The PDK used here is IHP SG13G2 with a modified .lib file: the timing, capacitance and power values were changed, while the .lef, .gds and wire RC files are unchanged. All results below are for the modified .lib, and differ from what the original PDK gives.

==> config.mk <==
export PLATFORM = ihp-sg13g2
export DESIGN_NAME = uart_rx_fifo
export DESIGN_NICKNAME = d
export VERILOG_FILES = /design/src/rtl/uart_rx_fifo.sv
export SDC_FILE = /design/constraint.sdc
export NUM_CORES = 1
export LEC_CHECK = 0
export ABC_AREA = 0
export BUFFER_PORTS_ARGS = -buffer_cell sg13g2_buf_2
export CAP_MARGIN = 10
export CORE_MARGIN = 20
export CORE_UTILIZATION = 28
export CTS_BUF_LIST = sg13g2_buf_4
export DETAILED_ROUTE_END_ITERATION = 6
export GPL_ROUTABILITY_DRIVEN = 0
export LIB_FILES = /design/modified/sg13g2_stdcell_typ_1p20V_25C.lib
export SLEW_MARGIN = 20
export SYNTH_ARGS = -nofsm -noshare
export SYNTH_HDL_FRONTEND = slang
export SYNTH_SLANG_ARGS = --single-unit
==> constraint.sdc <==
create_clock -name clk -period 0.8 [get_ports clk]
set_input_delay 0.04 -clock clk [delete_from_list [all_inputs] [get_ports clk]]
set_output_delay 0.04 -clock clk [all_outputs]
set_load 0.05 [all_outputs]
==> src/rtl/uart_rx_fifo.sv <==
// Receive-side byte queue behind the UART RX FSM: captures data_valid strobes into a
// circular buffer, presents them first-word-fall-through, and tracks overrun drops.
module uart_rx_fifo #(
  parameter int DWIDTH     = 8,
  parameter int DEPTH_LOG2 = 4,
  parameter int AF_THRESH  = 12
) (
  input  logic                  clk,
  input  logic                  rst,
  input  logic                  data_valid,
  input  logic [DWIDTH-1:0]     p_data,
  input  logic                  rd_ready,
  input  logic                  ovr_clr,
  output logic                  rd_valid,
  output logic [DWIDTH-1:0]     rd_data,
  output logic [DEPTH_LOG2:0]   level,
  output logic                  empty,
  output logic                  full,
  output logic                  almost_full,
  output logic                  overrun,
  output logic [7:0]            drop_count
);
  localparam int DEPTH = 1 << DEPTH_LOG2;
  localparam int LW    = DEPTH_LOG2 + 1;
  localparam logic [LW-1:0] FULL_LVL = LW'(DEPTH);
  localparam logic [LW-1:0] AF_LVL   = LW'(AF_THRESH);

  logic [DWIDTH-1:0]     mem_q [DEPTH];
  logic [DEPTH_LOG2-1:0] wr_ptr_q, wr_ptr_d, rd_ptr_q, rd_ptr_d;
  logic [LW-1:0]         level_q, level_d;
  logic                  overrun_q, overrun_d;
  logic [7:0]            drop_count_q, drop_count_d;
  logic                  push, pop, drop;

  assign empty       = (level_q == '0);
  assign full        = (level_q == FULL_LVL);
  assign almost_full = (level_q >= AF_LVL);
  assign rd_valid    = !empty;
  assign rd_data     = empty ? '0 : mem_q[rd_ptr_q];
  assign level       = level_q;
  assign overrun     = overrun_q;
  assign drop_count  = drop_count_q;

  always_comb begin
    pop          = rd_valid && rd_ready;
    // A pop in the same cycle frees the slot, so a full FIFO can still accept.
    push         = data_valid && (!full || pop);
    drop         = data_valid && full && !pop;
    wr_ptr_d     = wr_ptr_q;
    rd_ptr_d     = rd_ptr_q;
    level_d      = level_q;
    overrun_d    = overrun_q;
    drop_count_d = drop_count_q;
    if (push) wr_ptr_d = wr_ptr_q + DEPTH_LOG2'(1);
    if (pop)  rd_ptr_d = rd_ptr_q + DEPTH_LOG2'(1);
    if (push && !pop) level_d = level_q + LW'(1);
    if (pop && !push) level_d = level_q - LW'(1);
    if (ovr_clr) begin
      overrun_d    = 1'b0;
      drop_count_d = '0;
    end
    // Drop is applied after the clear so a coincident drop wins.
    if (drop) begin
      overrun_d = 1'b1;
      if (drop_count_d != 8'hFF) drop_count_d = drop_count_d + 8'd1;
    end
  end

  always_ff @(posedge clk) begin
    if (rst) begin
      wr_ptr_q     <= '0;
      rd_ptr_q     <= '0;
      level_q      <= '0;
      overrun_q    <= 1'b0;
      drop_count_q <= '0;
    end else begin
      wr_ptr_q     <= wr_ptr_d;
      rd_ptr_q     <= rd_ptr_d;
      level_q      <= level_d;
      overrun_q    <= overrun_d;
      drop_count_q <= drop_count_d;
    end
  end

  always_ff @(posedge clk) begin
    if (!rst && push) mem_q[wr_ptr_q] <= p_data;
  end
endmodule

==> ihp-sg13g2_excerpts/config.mk <==
# Excerpt of ihp-sg13g2/config.mk
# The design's config.mk overrides what is set with ?=.
export DONT_USE_CELLS += \
sg13g2_lgcp_1 \
sg13g2_sighold \
sg13g2_slgcp_1 \
sg13g2_dfrbp_2
export MIN_ROUTING_LAYER    ?= Metal2
export MAX_ROUTING_LAYER    ?= Metal5
==> ihp-sg13g2_excerpts/tech.lef <==
# Excerpt of ihp-sg13g2/lef/sg13g2_tech.lef
LAYER Metal2
  TYPE ROUTING ;
  DIRECTION VERTICAL ;
  PITCH 0.48 ;
  WIDTH 0.20 ;
END Metal2
LAYER Metal3
  TYPE ROUTING ;
  DIRECTION HORIZONTAL ;
  PITCH 0.42 ;
  WIDTH 0.20 ;
END Metal3
LAYER Metal4
  TYPE ROUTING ;
  DIRECTION VERTICAL ;
  PITCH 0.48 ;
  WIDTH 0.20 ;
END Metal4
LAYER Metal5
  TYPE ROUTING ;
  DIRECTION HORIZONTAL ;
  PITCH 0.42 ;
  WIDTH 0.20 ;
END Metal5
# Excerpt of ihp-sg13g2/lef/sg13g2_stdcell.lef
SITE CoreSite
  CLASS CORE ;
  SIZE 0.48 BY 3.78 ;
END CoreSite
==> ihp-sg13g2_excerpts/setRC.tcl <==
# Excerpt of ihp-sg13g2/setRC.tcl
# kohm/um and pF/um, for estimates until the routed wires are extracted.
set_layer_rc -layer Metal2 -resistance 2.53519E-03 -capacitance 1.69121E-04
set_layer_rc -layer Metal3 -resistance 1.54329E-03 -capacitance 1.82832E-04
set_layer_rc -layer Metal4 -resistance 6.31424E-04 -capacitance 1.66454E-04
set_layer_rc -layer Metal5 -resistance 6.84051E-04 -capacitance 8.57431E-05
set_wire_rc -signal -resistance 2.07259E-03 -capacitance 1.73072E-04
set_wire_rc -clock -resistance 2.48603E-03 -capacitance 1.44812E-04
==> ihp-sg13g2_excerpts/modified/cells.lib <==
/* modified .lib (not the original values) */
/* An excerpt, not the whole library; the values are the modified ones that the flow read. Cells:
   for some kinds of gate, the type with the most instances after synthesis (run 1). It also covers
   part of the worst setup path after synthesis (run 1). Delay tables are given for some arcs of
   that path, cut to the rows and columns near its slews and loads. Of an arc's conditions, only
   those that set its delay on the path are kept. The other tables are samples, cut to their first
   index points. Other cells, attributes and tables are omitted. */
/* /design/modified/sg13g2_stdcell_typ_1p20V_25C.lib (modified) */
library (sg13g2_stdcell_typ_1p20V_25C) {
  delay_model : table_lookup;
  capacitive_load_unit (1,pf);
  leakage_power_unit : "1pW";
  time_unit : "1ns";
  voltage_unit : "1V";
  input_threshold_pct_fall : 50;
  input_threshold_pct_rise : 50;
  nom_voltage : 1.2;
  output_threshold_pct_fall : 50;
  output_threshold_pct_rise : 50;
  slew_lower_threshold_pct_fall : 20;
  slew_lower_threshold_pct_rise : 20;
  slew_upper_threshold_pct_fall : 80;
  slew_upper_threshold_pct_rise : 80;
  power_lut_template (POWER_7x7ds1) {
    variable_1 : input_transition_time;
    variable_2 : total_output_net_capacitance;
  }
  lu_table_template (TIMING_DELAY_7x7ds1) {
    variable_1 : input_net_transition;
    variable_2 : total_output_net_capacitance;
  }
  power_lut_template (passive_POWER_7x1ds1) {
    variable_1 : input_transition_time;
  }
  cell (sg13g2_a21oi_1) {
    area : 9.072;
    cell_leakage_power : 109.898;
    pin (Y) {
      direction : "output";
      function : "!((A1*A2)+B1)";
      timing () {
        related_pin : "B1";
        timing_sense : negative_unate;
        timing_type : combinational;
        when : "(A1 * !A2)";
        cell_fall (TIMING_DELAY_7x7ds1) {
          index_1 ("0.0186, 0.0966, 0.174");
          index_2 ("0.0234, 0.039, 0.0648");
          values ( \
            "0.071379, 0.104717, 0.159797", \
            "0.115702, 0.151951, 0.208006", \
            "0.148818, 0.191316, 0.252549" \
          );
        }
      }
    }
    pin (A1) {
      direction : "input";
      capacitance : 0.00268239;
    }
    pin (A2) {
      direction : "input";
      capacitance : 0.00271405;
    }
    pin (B1) {
      direction : "input";
      capacitance : 0.00256168;
    }
  }
  cell (sg13g2_and3_1) {
    area : 12.7008;
    cell_leakage_power : 109.996;
    pin (X) {
      direction : "output";
      function : "(A*B*C)";
      timing () {
        related_pin : "A";
        timing_sense : positive_unate;
        timing_type : combinational;
        cell_rise (TIMING_DELAY_7x7ds1) {
          index_1 ("0.0186, 0.0966");
          index_2 ("0.001, 0.0234, 0.039");
          values ( \
            "0.0521422, 0.0959946, 0.121493", \
            "0.070586, 0.114734, 0.1404" \
          );
        }
      }
    }
    pin (A) {
      direction : "input";
      capacitance : 0.0019525;
    }
    pin (B) {
      direction : "input";
      capacitance : 0.0019361;
    }
    pin (C) {
      direction : "input";
      capacitance : 0.00194231;
    }
  }
  cell (sg13g2_buf_1) {
    area : 7.2576;
    cell_leakage_power : 75.0156;
    pin (X) {
      direction : "output";
      function : "A";
      internal_power () {
        related_pin : "A";
        rise_power (POWER_7x7ds1) {
          index_1 ("0.0186, 0.0966, 0.174");
          index_2 ("0.001, 0.0234");
          values ( \
            "0.00600014, 0.00643064", \
            "0.0057152, 0.00606807", \
            "0.00575509, 0.00601395" \
          );
        }
      }
    }
    pin (A) {
      direction : "input";
      capacitance : 0.00185598;
    }
  }
  cell (sg13g2_buf_4) {
    area : 14.5152;
    pin (X) {
      direction : "output";
      function : "A";
      timing () {
        related_pin : "A";
        timing_sense : positive_unate;
        timing_type : combinational;
        cell_fall (TIMING_DELAY_7x7ds1) {
          index_1 ("0.0186, 0.0966");
          index_2 ("0.001, 0.0936");
          values ( \
            "0.0374668, 0.0759876", \
            "0.0599071, 0.099033" \
          );
        }
      }
    }
    pin (A) {
      direction : "input";
      capacitance : 0.00303576;
    }
  }
  cell (sg13g2_dfrbpq_1) {
    area : 48.9888;
    cell_leakage_power : 433.939;
    pin (Q) {
      direction : "output";
      function : "IQ";
      timing () {
        related_pin : "CLK";
        timing_sense : non_unate;
        timing_type : rising_edge;
        cell_fall (TIMING_DELAY_7x7ds1) {
          index_1 ("0.0186, 0.0966, 0.174");
          index_2 ("0.0234, 0.039, 0.0648");
          values ( \
            "0.110833, 0.129177, 0.159455", \
            "0.130832, 0.14925, 0.179512", \
            "0.144217, 0.162614, 0.192866" \
          );
        }
      }
    }
    pin (CLK) {
      direction : "input";
      capacitance : 0.00271429;
      internal_power () {
        rise_power (passive_POWER_7x1ds1) {
          index_1 ("0.0186, 0.0966");
          values ( \
            "0.0114887, 0.0110869" \
          );
        }
      }
    }
    pin (D) {
      direction : "input";
      capacitance : 0.00139123;
    }
    pin (RESET_B) {
      direction : "input";
      capacitance : 0.00498493;
    }
    ff (IQ,IQN) {
      clear : "RESET_B'";
      clocked_on : "CLK";
      next_state : "D";
    }
  }
  cell (sg13g2_inv_1) {
    area : 5.4432;
    cell_leakage_power : 47.8824;
    pin (Y) {
      direction : "output";
      function : "!(A)";
      timing () {
        related_pin : "A";
        timing_sense : negative_unate;
        timing_type : combinational;
        cell_fall (TIMING_DELAY_7x7ds1) {
          index_1 ("0.3294, 0.6408");
          index_2 ("0.039, 0.0648, 0.108");
          values ( \
            "0.129979, 0.168625, 0.223861", \
            "0.177742, 0.228837, 0.29774" \
          );
        }
      }
    }
    pin (A) {
      direction : "input";
      capacitance : 0.00215059;
    }
  }
  cell (sg13g2_mux2_1) {
    area : 18.144;
    cell_leakage_power : 231.559;
    pin (X) {
      direction : "output";
      function : "(!S*A0)+(S*A1)";
      timing () {
        related_pin : "A0";
        timing_sense : positive_unate;
        timing_type : combinational;
        cell_rise (TIMING_DELAY_7x7ds1) {
          index_1 ("0.0186, 0.0966");
          index_2 ("0.001, 0.0234, 0.039");
          values ( \
            "0.0404365, 0.076582, 0.0993018", \
            "0.0586134, 0.0949291, 0.117698" \
          );
        }
      }
      internal_power () {
        related_pin : "S";
        rise_power (POWER_7x7ds1) {
          index_1 ("0.0186, 0.0966, 0.174");
          index_2 ("0.001, 0.0234, 0.039");
          values ( \
            "0.00698911, 0.00728217, 0.00730335", \
            "0.00691878, 0.00719698, 0.00724195", \
            "0.00689476, 0.00711844, 0.00716587" \
          );
        }
      }
    }
    pin (A0) {
      direction : "input";
      capacitance : 0.00289177;
    }
    pin (A1) {
      direction : "input";
      capacitance : 0.00299999;
    }
    pin (S) {
      direction : "input";
      capacitance : 0.00525232;
    }
  }
  cell (sg13g2_nand4_1) {
    area : 10.8864;
    cell_leakage_power : 58.606;
    pin (Y) {
      direction : "output";
      function : "!(A*B*C*D)";
      timing () {
        related_pin : "A";
        timing_sense : negative_unate;
        timing_type : combinational;
        cell_rise (TIMING_DELAY_7x7ds1) {
          index_1 ("0.0186, 0.0966, 0.174");
          index_2 ("0.001, 0.0234, 0.039");
          values ( \
            "0.0152625, 0.0508213, 0.0750338", \
            "0.0294142, 0.0750389, 0.0999824", \
            "0.0364401, 0.094351, 0.122077" \
          );
        }
      }
    }
    pin (A) {
      direction : "input";
      capacitance : 0.00275619;
    }
    pin (B) {
      direction : "input";
      capacitance : 0.00288993;
    }
    pin (C) {
      direction : "input";
      capacitance : 0.00290791;
    }
    pin (D) {
      direction : "input";
      capacitance : 0.00287937;
    }
  }
  cell (sg13g2_nor2_1) {
    area : 7.2576;
    cell_leakage_power : 47.2664;
    pin (Y) {
      direction : "output";
      function : "!(A+B)";
      timing () {
        related_pin : "B";
        timing_sense : negative_unate;
        timing_type : combinational;
        cell_rise (TIMING_DELAY_7x7ds1) {
          index_1 ("0.0186, 0.0966, 0.174");
          index_2 ("0.039, 0.0648, 0.108");
          values ( \
            "0.198642, 0.312761, 0.503917", \
            "0.225903, 0.340462, 0.53194", \
            "0.252505, 0.367009, 0.558438" \
          );
        }
      }
    }
    pin (A) {
      direction : "input";
      capacitance : 0.00270621;
    }
    pin (B) {
      direction : "input";
      capacitance : 0.00259796;
    }
  }
  cell (sg13g2_o21ai_1) {
    area : 9.072;
    cell_leakage_power : 88.648;
    pin (Y) {
      direction : "output";
      function : "!((A1+A2)*B1)";
      timing () {
        related_pin : "B1";
        timing_sense : negative_unate;
        timing_type : combinational;
        when : "(!A1 * A2)";
        cell_rise (TIMING_DELAY_7x7ds1) {
          index_1 ("0.0966, 0.174, 0.3294");
          index_2 ("0.001, 0.0234");
          values ( \
            "0.0274956, 0.0809908", \
            "0.0343818, 0.100898", \
            "0.0441414, 0.132867" \
          );
        }
      }
    }
    pin (A1) {
      direction : "input";
      capacitance : 0.00276467;
    }
    pin (A2) {
      direction : "input";
      capacitance : 0.00273929;
    }
    pin (B1) {
      direction : "input";
      capacitance : 0.0026319;
    }
  }
  cell (sg13g2_or3_1) {
    area : 12.7008;
    cell_leakage_power : 90.223;
    pin (X) {
      direction : "output";
      function : "(A+B+C)";
    }
    pin (A) {
      direction : "input";
      capacitance : 0.00249046;
    }
    pin (B) {
      direction : "input";
      capacitance : 0.00242652;
    }
    pin (C) {
      direction : "input";
      capacitance : 0.00230696;
    }
  }
  cell (sg13g2_or4_1) {
    area : 14.5152;
    pin (X) {
      direction : "output";
      function : "(A+B+C+D)";
      timing () {
        related_pin : "A";
        timing_sense : positive_unate;
        timing_type : combinational;
        cell_fall (TIMING_DELAY_7x7ds1) {
          index_1 ("0.0186, 0.0966");
          index_2 ("0.001, 0.0234, 0.039");
          values ( \
            "0.113658, 0.166708, 0.191757", \
            "0.129631, 0.182668, 0.208155" \
          );
        }
      }
    }
    pin (A) {
      direction : "input";
      capacitance : 0.00248434;
    }
    pin (B) {
      direction : "input";
      capacitance : 0.00239726;
    }
    pin (C) {
      direction : "input";
      capacitance : 0.00236581;
    }
    pin (D) {
      direction : "input";
      capacitance : 0.002287;
    }
  }
  cell (sg13g2_tiehi) {
    area : 7.2576;
    cell_leakage_power : 59.2274;
    pin (L_HI) {
      direction : "output";
      function : "1";
    }
  }
  cell (sg13g2_xnor2_1) {
    area : 14.5152;
    cell_leakage_power : 103.227;
    pin (Y) {
      direction : "output";
      function : "!(A^B)";
      timing () {
        related_pin : "A";
        timing_sense : non_unate;
        timing_type : combinational;
        cell_rise (TIMING_DELAY_7x7ds1) {
          index_1 ("0.0186, 0.0966");
          index_2 ("0.001, 0.0234, 0.039");
          values ( \
            "0.0478686, 0.164045, 0.243185", \
            "0.0721053, 0.192353, 0.271814" \
          );
        }
      }
    }
    pin (A) {
      direction : "input";
      capacitance : 0.00421634;
    }
    pin (B) {
      direction : "input";
      capacitance : 0.00381623;
    }
  }
}
Results with the modified .lib:
# Word level (Yosys, flattened, before mapping)
# Memory sizes are Yosys's and may differ from the RTL's. A register that Yosys moved wholly into a read port is not among the register bits.
# Cells that the tools add are included.
# W data, S select, Z words.
# totals
ram_bits,128
regBits,22
mem_count,1
out_inout_bits,26
elab_cells,42
input_bits,13
# op_classes
n_lt_le_gt_ge,1
reduce_logical,16
addsub,5
n_mux,12
n_eq_ne,2
# memory_table
memory,words,width,read_ports,rd_clocked_by_memory_dff,wr,line,rtl
mem_q,16,8,1,1,1,28,logic [DWIDTH-1:0] mem_q [DEPTH];
# ops
cell,n
$mux W8,4
$mux W5,2
$add A4 B1 Y4 const B,2
$add A8 B1 Y8 const B,1
$mux W4,2
$ne A8 B8 Y1 const B,1
$logic_and A1 B1 Y1,7
$add A5 B1 Y5 const B,1
$eq A5 B5 Y1 const B,1
$ge A5 B4 Y1 const B,1
$logic_not A1 Y1,5
$logic_not A5 Y1,1
$sub A5 B1 Y5 const B,1
$mux W1,4
$reduce_bool A2 Y1,2
$logic_or A1 B1 Y1,1

# Depth between registers and ports, before layout
# Gate-level depths: netlist (run 1).
# logic_depth
word_depth,8
mapped_depth,8
ltp_nobuf,5

# Worst setup path after synthesis (run 1)
# Ideal clock, no wire load.
# synth_timing
path_type,flip-flop to output port
startpoint,reg level_q[0] (netlist: level[0])
endpoint,out rd_data[1]
t_arrival_ns,0.999
required_time_ns,0.760
path_slack_ns,-0.239
path_buffers,2
stages_incl_launch_ff,8
cell_sequence,dfrbpq_1 > buf_8 > or4_1 > buf_4 > nor2_1 > inv_1 > o21ai_1 > a21oi_1
# synth_via
elab_chain_len,2
# synth_lines
element,line,rtl
start: declaration,30,"logic [LW-1:0] level_q, level_d;"
start signal: assignment,79,level_q <= level_d;
$logic_not A5 Y1,35,assign empty = (level_q == '0);
net empty,17,"output logic empty,"
$mux W8,39,assign rd_data = empty ? '0 : mem_q[rd_ptr_q];
end: declaration,15,"output logic [DWIDTH-1:0] rd_data,"
# The timed path passes the listed nets, and every way through them passes these cells.

# Cells and area after synthesis (run 1), for the excerpt's cell types
# synth_cells_by_type
cell,n,total_area_um2
dfrbpq_1,154,7544.3
mux2_1,141,2558.3
buf_1,40,290.3
o21ai_1,26,235.9
a21oi_1,22,199.6
nor2_1,16,116.1
nand4_1,15,163.3
inv_1,15,81.6
buf_4,5,72.6
and3_1,5,63.5
or3_1,3,38.1
xnor2_1,2,29.0
or4_1,1,14.5
tiehi,1,7.3
other types (16),134,2469.4
all cells,580,13883.8

# Slew, load and delay along the worst setup path after synthesis (run 1)
# Ideal clock, no wire load.
# synth_launch
path_type,flip-flop to output port
launch_clock_arrival_ns,0.0000
# synth_arcs
cell,arc,edge_in_out,input_slew_ns,fanout,output_load_pF,cell_delay_ns
dfrbpq_1,CLK to Q,rise to fall,0.0000,2,0.0569,0.1454
buf_8,A to X,fall to fall,0.0946,7,0.0205,0.0637
or4_1,A to X,fall to fall,0.0155,1,0.0029,0.1175
buf_4,A to X,fall to fall,0.0255,6,0.0202,0.0474
nor2_1,B to Y,fall to rise,0.0183,3,0.0550,0.2695
inv_1,A to Y,rise to fall,0.3551,9,0.0705,0.1810
o21ai_1,B1 to Y,fall to rise,0.1393,1,0.0026,0.0357
a21oi_1,B1 to Y,rise to fall,0.0365,1,0.0500,0.1391
# synth_path_end
t_arrival_ns,0.9994
required_time_ns,0.7600
path_slack_ns,-0.2394

Results with the modified .lib:
==> impl_metrics.yaml, run 1 <==
cts:
  htreeDepth: 5
  cts_buffers: 49
  clock-root-buffer: "buf_4"
  cts_max_path_buffers: 3
  cts.clk_slew.worst_paths_ns: 0.02
  clock_latency_ns: 0.21
  cts.sinks: 154
  cts_tree: "done"
global_route:
  grt_pass1_vias: 5299
  grt_pass1_wl_um: 36580
  grt_max_degree: 17
  antenna_found_initial: 0
  track_usage_pct: 4.611
  grt_overflow: 0
worst_setup_path:
  worst_ep_required_time_ns: 0.76
  worst_setup_path_end_kind: "output pin"
  start_kind: "flop"
  arrival_ns: 0.73
  critPathSlowestCell: "mux4_1"
  path_class: "flop to output pin"
  worstPathCellList: "buf_8 > mux4_1 > mux2_1 > o21ai_1 > a21oi_2 > buf_8"
  crit_path_max_fanout: 8
  crit_path_frequent_cell: "buf_8"
  crit_path_max_incr_delay_ns: 0.12
  critical_path.top_delay_family: "multiplexers"
  worst-path-buf-inv: 2
drt:
  postRouteAntennaNets: 0
  first_pass_iters: 4
  wirelength_um: 23530
  vias: 4799
  drc: 0
  routedWlPerCell_um: 27.58
  drt_iter0_markers: 164
  viasPerCell: 5.626
outcome:
  violations: "fanout limit"
  outcome: "complete, but fails checks"
job:
  cap_violations: 0
timing:
  drv_fanout: 1
  hold_viol: 0
  period_needed_ns: 0.7695
  slew_violations: 0
  rsz0062_at_grt: "true"
  setup_violations: 0
  relSlewSlack_pct: 89.21
  worst_slew_pin_slew_ns: 0.2705
  fin_crit_sh_pct: 96.19
  setup_ws_ns: 0.03048
  max_freq_mhz: 1300
  clock_skew_ns: 0.006509
die:
  rows: 58
  coreArea_mm2: 0.04872
  boundaryPins: 39
  taps: 0
  die_width_um: 262.7
  die_area_mm2: 0.06900
  start_util_pct: 28.49
  die_h_um: 262.7
pwr:
  p_seq_share_pct: 64.7
  p_comb_share_pct: 10.4
  sw_frac_of_total_pct: 16.60
  p_leak_uw: 2.107
  switchingPower_uw: 3029
  p_int_uw: 15220
  clkPwrFrac_pct: 24.9
  power.total_uw: 18250
  p_per_area_mw_per_mm2: 1109
  irDropWorstVdd_mv: 6.422
synth:
  netlist_instances: 580
  synth_area_per_cell_um2: 23.94
  ys_ff_latch: 154
  netlist_area_mm2: 0.01388
  yosysSeqAreaShare_pct: 54.34
  ys_types: 30
  ys_warn_count: 1
worst_hold_path:
  min_path_type: "primary input to flop"
final_layout:
  nets: 862
  final_common_cell: "tiehi"
  n_antenna_cell: 0
  stdcell_count: 853
  final_util_pct: 33.76
  area_growth_pct: 18.49
  drive_gt1_share_pct: 17.12
  final_cell_mix: "tiehi, dfrbpq_1, mux2_1"
placed_design:
  io_buffers: 38
  hpwlAfterDp_um: 17470
  place_ws_ns: -0.02233
  place_inst: 781
## routing by layer
metal / GRT usage, % / wire, um / vias up
Metal1: - / - / 2627
Metal2: 10.42 / 11730 / 2114
Metal3: 8.105 / 11270 / 58
Metal4: 0.1506 / 531 / 0
Metal5: 0 / 0 / -
## Yosys cell counts, drive strengths merged
cell type | number | area share [%]
inv | 15 | 0.59
dfrbpq | 154 | 54
nor4 | 6 | 0.63
xnor2 | 2 | 0.21
and2 | 3 | 0.20
nor2b | 11 | 0.72
mux2 | 141 | 18
nor3 | 15 | 1.1
a21o | 2 | 0.18
or3 | 3 | 0.27
o21ai | 26 | 1.7
buf | 69 | 6.1
or2 | 3 | 0.20
tiehi | 1 | 0.052
nand3 | 13 | 0.85
nand2 | 8 | 0.42
nand3b | 2 | 0.18
a21oi | 22 | 1.4
and3 | 5 | 0.46
or4 | 1 | 0.10
mux4 | 32 | 8.8
nand4 | 15 | 1.2
and4 | 3 | 0.31
nor2 | 16 | 0.84
nand2b | 12 | 0.78
## registers in the layout (all words and copies together) (netlist names), named ones only
name	flops
level	5
wr_ptr_q	4
overrun	1
drop_count	8
mem_q	128
rd_ptr_q	4
## what timing repair did
action	in CTS	in global routing
pin swaps	3	5
resized for setup	36	14
hold buffers	10	0
endpoints found under the setup margin	17	21
setup buffers	4	3
endpoints found under the hold margin	43	0
## cell type report
class,count,area (um2)
multi-input combinational,341,5456
tie,154,1118
sequential,154,7555
clock buffer,55,798.3
fill,3086,32270
timing repair buffer,134,1437
inverter,15,87.09
## through the flow
stage / hold WS (ns) / setup TNS [ns] / cell area, um2
after floorplan: 0.1083 / 0 / 15040
after global placement: 0.1574 / 0 / 15160
after detailed placement: 0.1578 / -0.1567 / 15160
after CTS: 0.03511 / 0 / 16340
after global routing: 0.04718 / -0.1519 / 16450
final: 0.06043 / 0 / 16450
## logic make-up after synthesis
family	share of synthesized area [%]
xor gates and xnor gates	0.2091
DFF	54.34
muxes	27.21
and+or+nand+nor	8.220
buffers and inverters	6.652
AOI/OAI and AO/OA	3.319
other	0.05227
## worst register-to-register path, delay by kind of cell, from the launching register on
family	cells	stage delay [ns]
multiplexers	1	0.07
flip-flops	1	0.12
AND/OR/NAND/NOR	2	0.32
buffers and inverters	2	0.17
## power by group through the flow
stage	Combinational [uW]	Clock [uW]	Sequential, uW
final	1900	4540	11800
after global routing	2070	4940	11800
after CTS	1850	4620	11800
after detailed placement	1690	0	11900
after global placement	1680	0	11900
after floorplan	1320	0	11800
## worst paths after layout
kind | depth (start not counted) | from | end | slack (ns)
max reg2reg | 5 | wr_ptr_q[3] | mem_q[9][5] | 0.06
min reg2reg | 1 | mem_q[4][4] | mem_q[4][4] | 0.16
min | 4 | rd_ready | level[0] | 0.06
max | 6 | flop | rd_data[1] | 0.03
Power figures use the tool's default switching activity.
==> run 2, diff against run 1 <==
Clock period 0.8 ns to 0.95 ns, I/O delays scaled along.
Results with the modified .lib:
==> impl_metrics.yaml, run 2 (synthesis results as in run 1) <==
global_route:
  grt_max_degree: 17
  grt_overflow: 0
  antenna_found_initial: 0
  grt_pass1_vias: 5293
  grt_pass1_wl_um: 37010
  track_usage_pct: 4.671
worst_setup_path:
  start_kind: "flop"
  worst_setup_path_end_kind: "output pin"
  worst_ep_required_time_ns: 0.90
  path_class: "flop to output pin"
  crit_path_max_fanout: 8
  arrival_ns: 0.81
timing:
  drv_fanout: 1
  max_freq_mhz: 1159
  clock_skew_ns: 0.004997
  fin_crit_sh_pct: 90.79
  timing.setup.tns_ns: 0
  setup_violations: 0
  worst_slew_pin_slew_ns: 0.4648
  rsz0062_at_grt: "false"
  relSlewSlack_pct: 81.46
  period_needed_ns: 0.8625
  setup_ws_ns: 0.08753
  hold_viol: 0
  slew_violations: 0
final_layout:
  area_growth_pct: 15.90
  drive_gt1_share_pct: 15.95
  final_cell_mix: "tiehi, dfrbpq_1, mux2_1"
  seqCellArea_mm2: 0.007552
  final_util_pct: 33.03
  final_common_cell: "tiehi"
  fillCellCount: 3094
  n_antenna_cell: 0
  multiInputGateArea_mm2: 0.005423
  max_flop_register: "mem_q"
  largest_reg_flops: 128
  nets: 849
cts:
  cts.clk_slew.worst_paths_ns: 0.02
  cts.sinks: 154
  cts_max_path_buffers: 3
  clock-root-buffer: "buf_4"
  cts_tree: "done"
  htreeDepth: 5
  cts_buffers: 49
  clock_latency_ns: 0.21
drt:
  first_pass_iters: 4
  wirelength_um: 24030
  dr_wl_metal4_um: 268
  routedWlPerCell_um: 28.61
  viasPerCell: 5.782
  wl_metal2_um: 11790
  postRouteAntennaNets: 0
  wl_metal3_um: 11960
  drc: 0
  vias: 4857
  drt_iter0_markers: 144
placed_design:
  place_ws_ns: 0.008045
  io_buffers: 38
  hpwlAfterDp_um: 17340
pwr:
  irDropWorstVdd_mv: 9.969
  p_leak_uw: 2.125
  p_per_area_mw_per_mm2: 948.2
die:
  die_width_um: 262.7
  start_util_pct: 28.49
  coreArea_mm2: 0.04872
  rows: 58
  taps: 0
  die_area_mm2: 0.06900
  die_h_um: 262.7
  boundaryPins: 39
outcome:
  outcome: "complete, but fails checks"
  violations: "fanout limit"
worst_hold_path:
  min_path_type: "primary input to flop"
job:
  cap_violations: 0
==> run 2: critical path, cell delays in order, from the launching register on <==
cell and delay [ns]:
dfrbpq_2 0.13, buf_4 0.11, mux4_1 0.12, mux2_1 0.07, o21ai_1 0.06, a21oi_2 0.04
buf_4 0.07
==> run 2: power breakdown <==
group	internal [uW]	switching (uW)
combinational	705	761
clock	2220	1620
sequential	9770	178
total	12700	2560
==> run 2: through the flow <==
stage | hold slack (ns) | power, uW | instances | instance area (um2)
floorplan | 0.1158 | 11030 | 733 | 15000
global placement | 0.1572 | 11390 | 760 | 14930
detailed placement | 0.1578 | 11400 | 760 | 14930
CTS | 0.02522 | 15310 | 824 | 15890
global route | 0.01702 | 15830 | 840 | 16090
finish | 0.04173 | 15260 | 840 | 16090
==> run 2: layout make-up <==
class / instances / share of cell area (%)
clock buffer: 55 / 4.961
inverter: 15 / 0.5187
multi-input combinational: 341 / 33.70
sequential: 154 / 46.93
tie: 154 / 6.946
timing repair buffer: 121 / 6.946
==> run 2: layer usage <==
metal / vias to the layer above / global-route usage (%) / part of all wire [%]
Metal1: 2600 / - / -
Metal4: 8 / 0 / 1.1
Metal2: 2189 / 10.33 / 49
Metal5: - / 0 / 0.067
Metal3: 60 / 8.509 / 50
==> run 2: path summary, 6_finish.rpt <==
check	from	to	slack (ns)	cells after the start
worst min-delay path	p_data[6]	mem_q[11][6]	0.04	3
worst max register to register	level[1]	mem_q[14][7]	0.11	6
worst max-delay path	flop	rd_data[1]	0.09	6
worst min register to register	mem_q[12][6]	mem_q[12][6]	0.16	1
==> run 2: what timing repair did <==
action	4_1_cts	5_1_grt
hold buffers	7	0
setup buffers	2	16
setup endpoints to repair	9	67
pin swaps	2	3
gates resized for setup	10	16
hold endpoints to repair	23	0
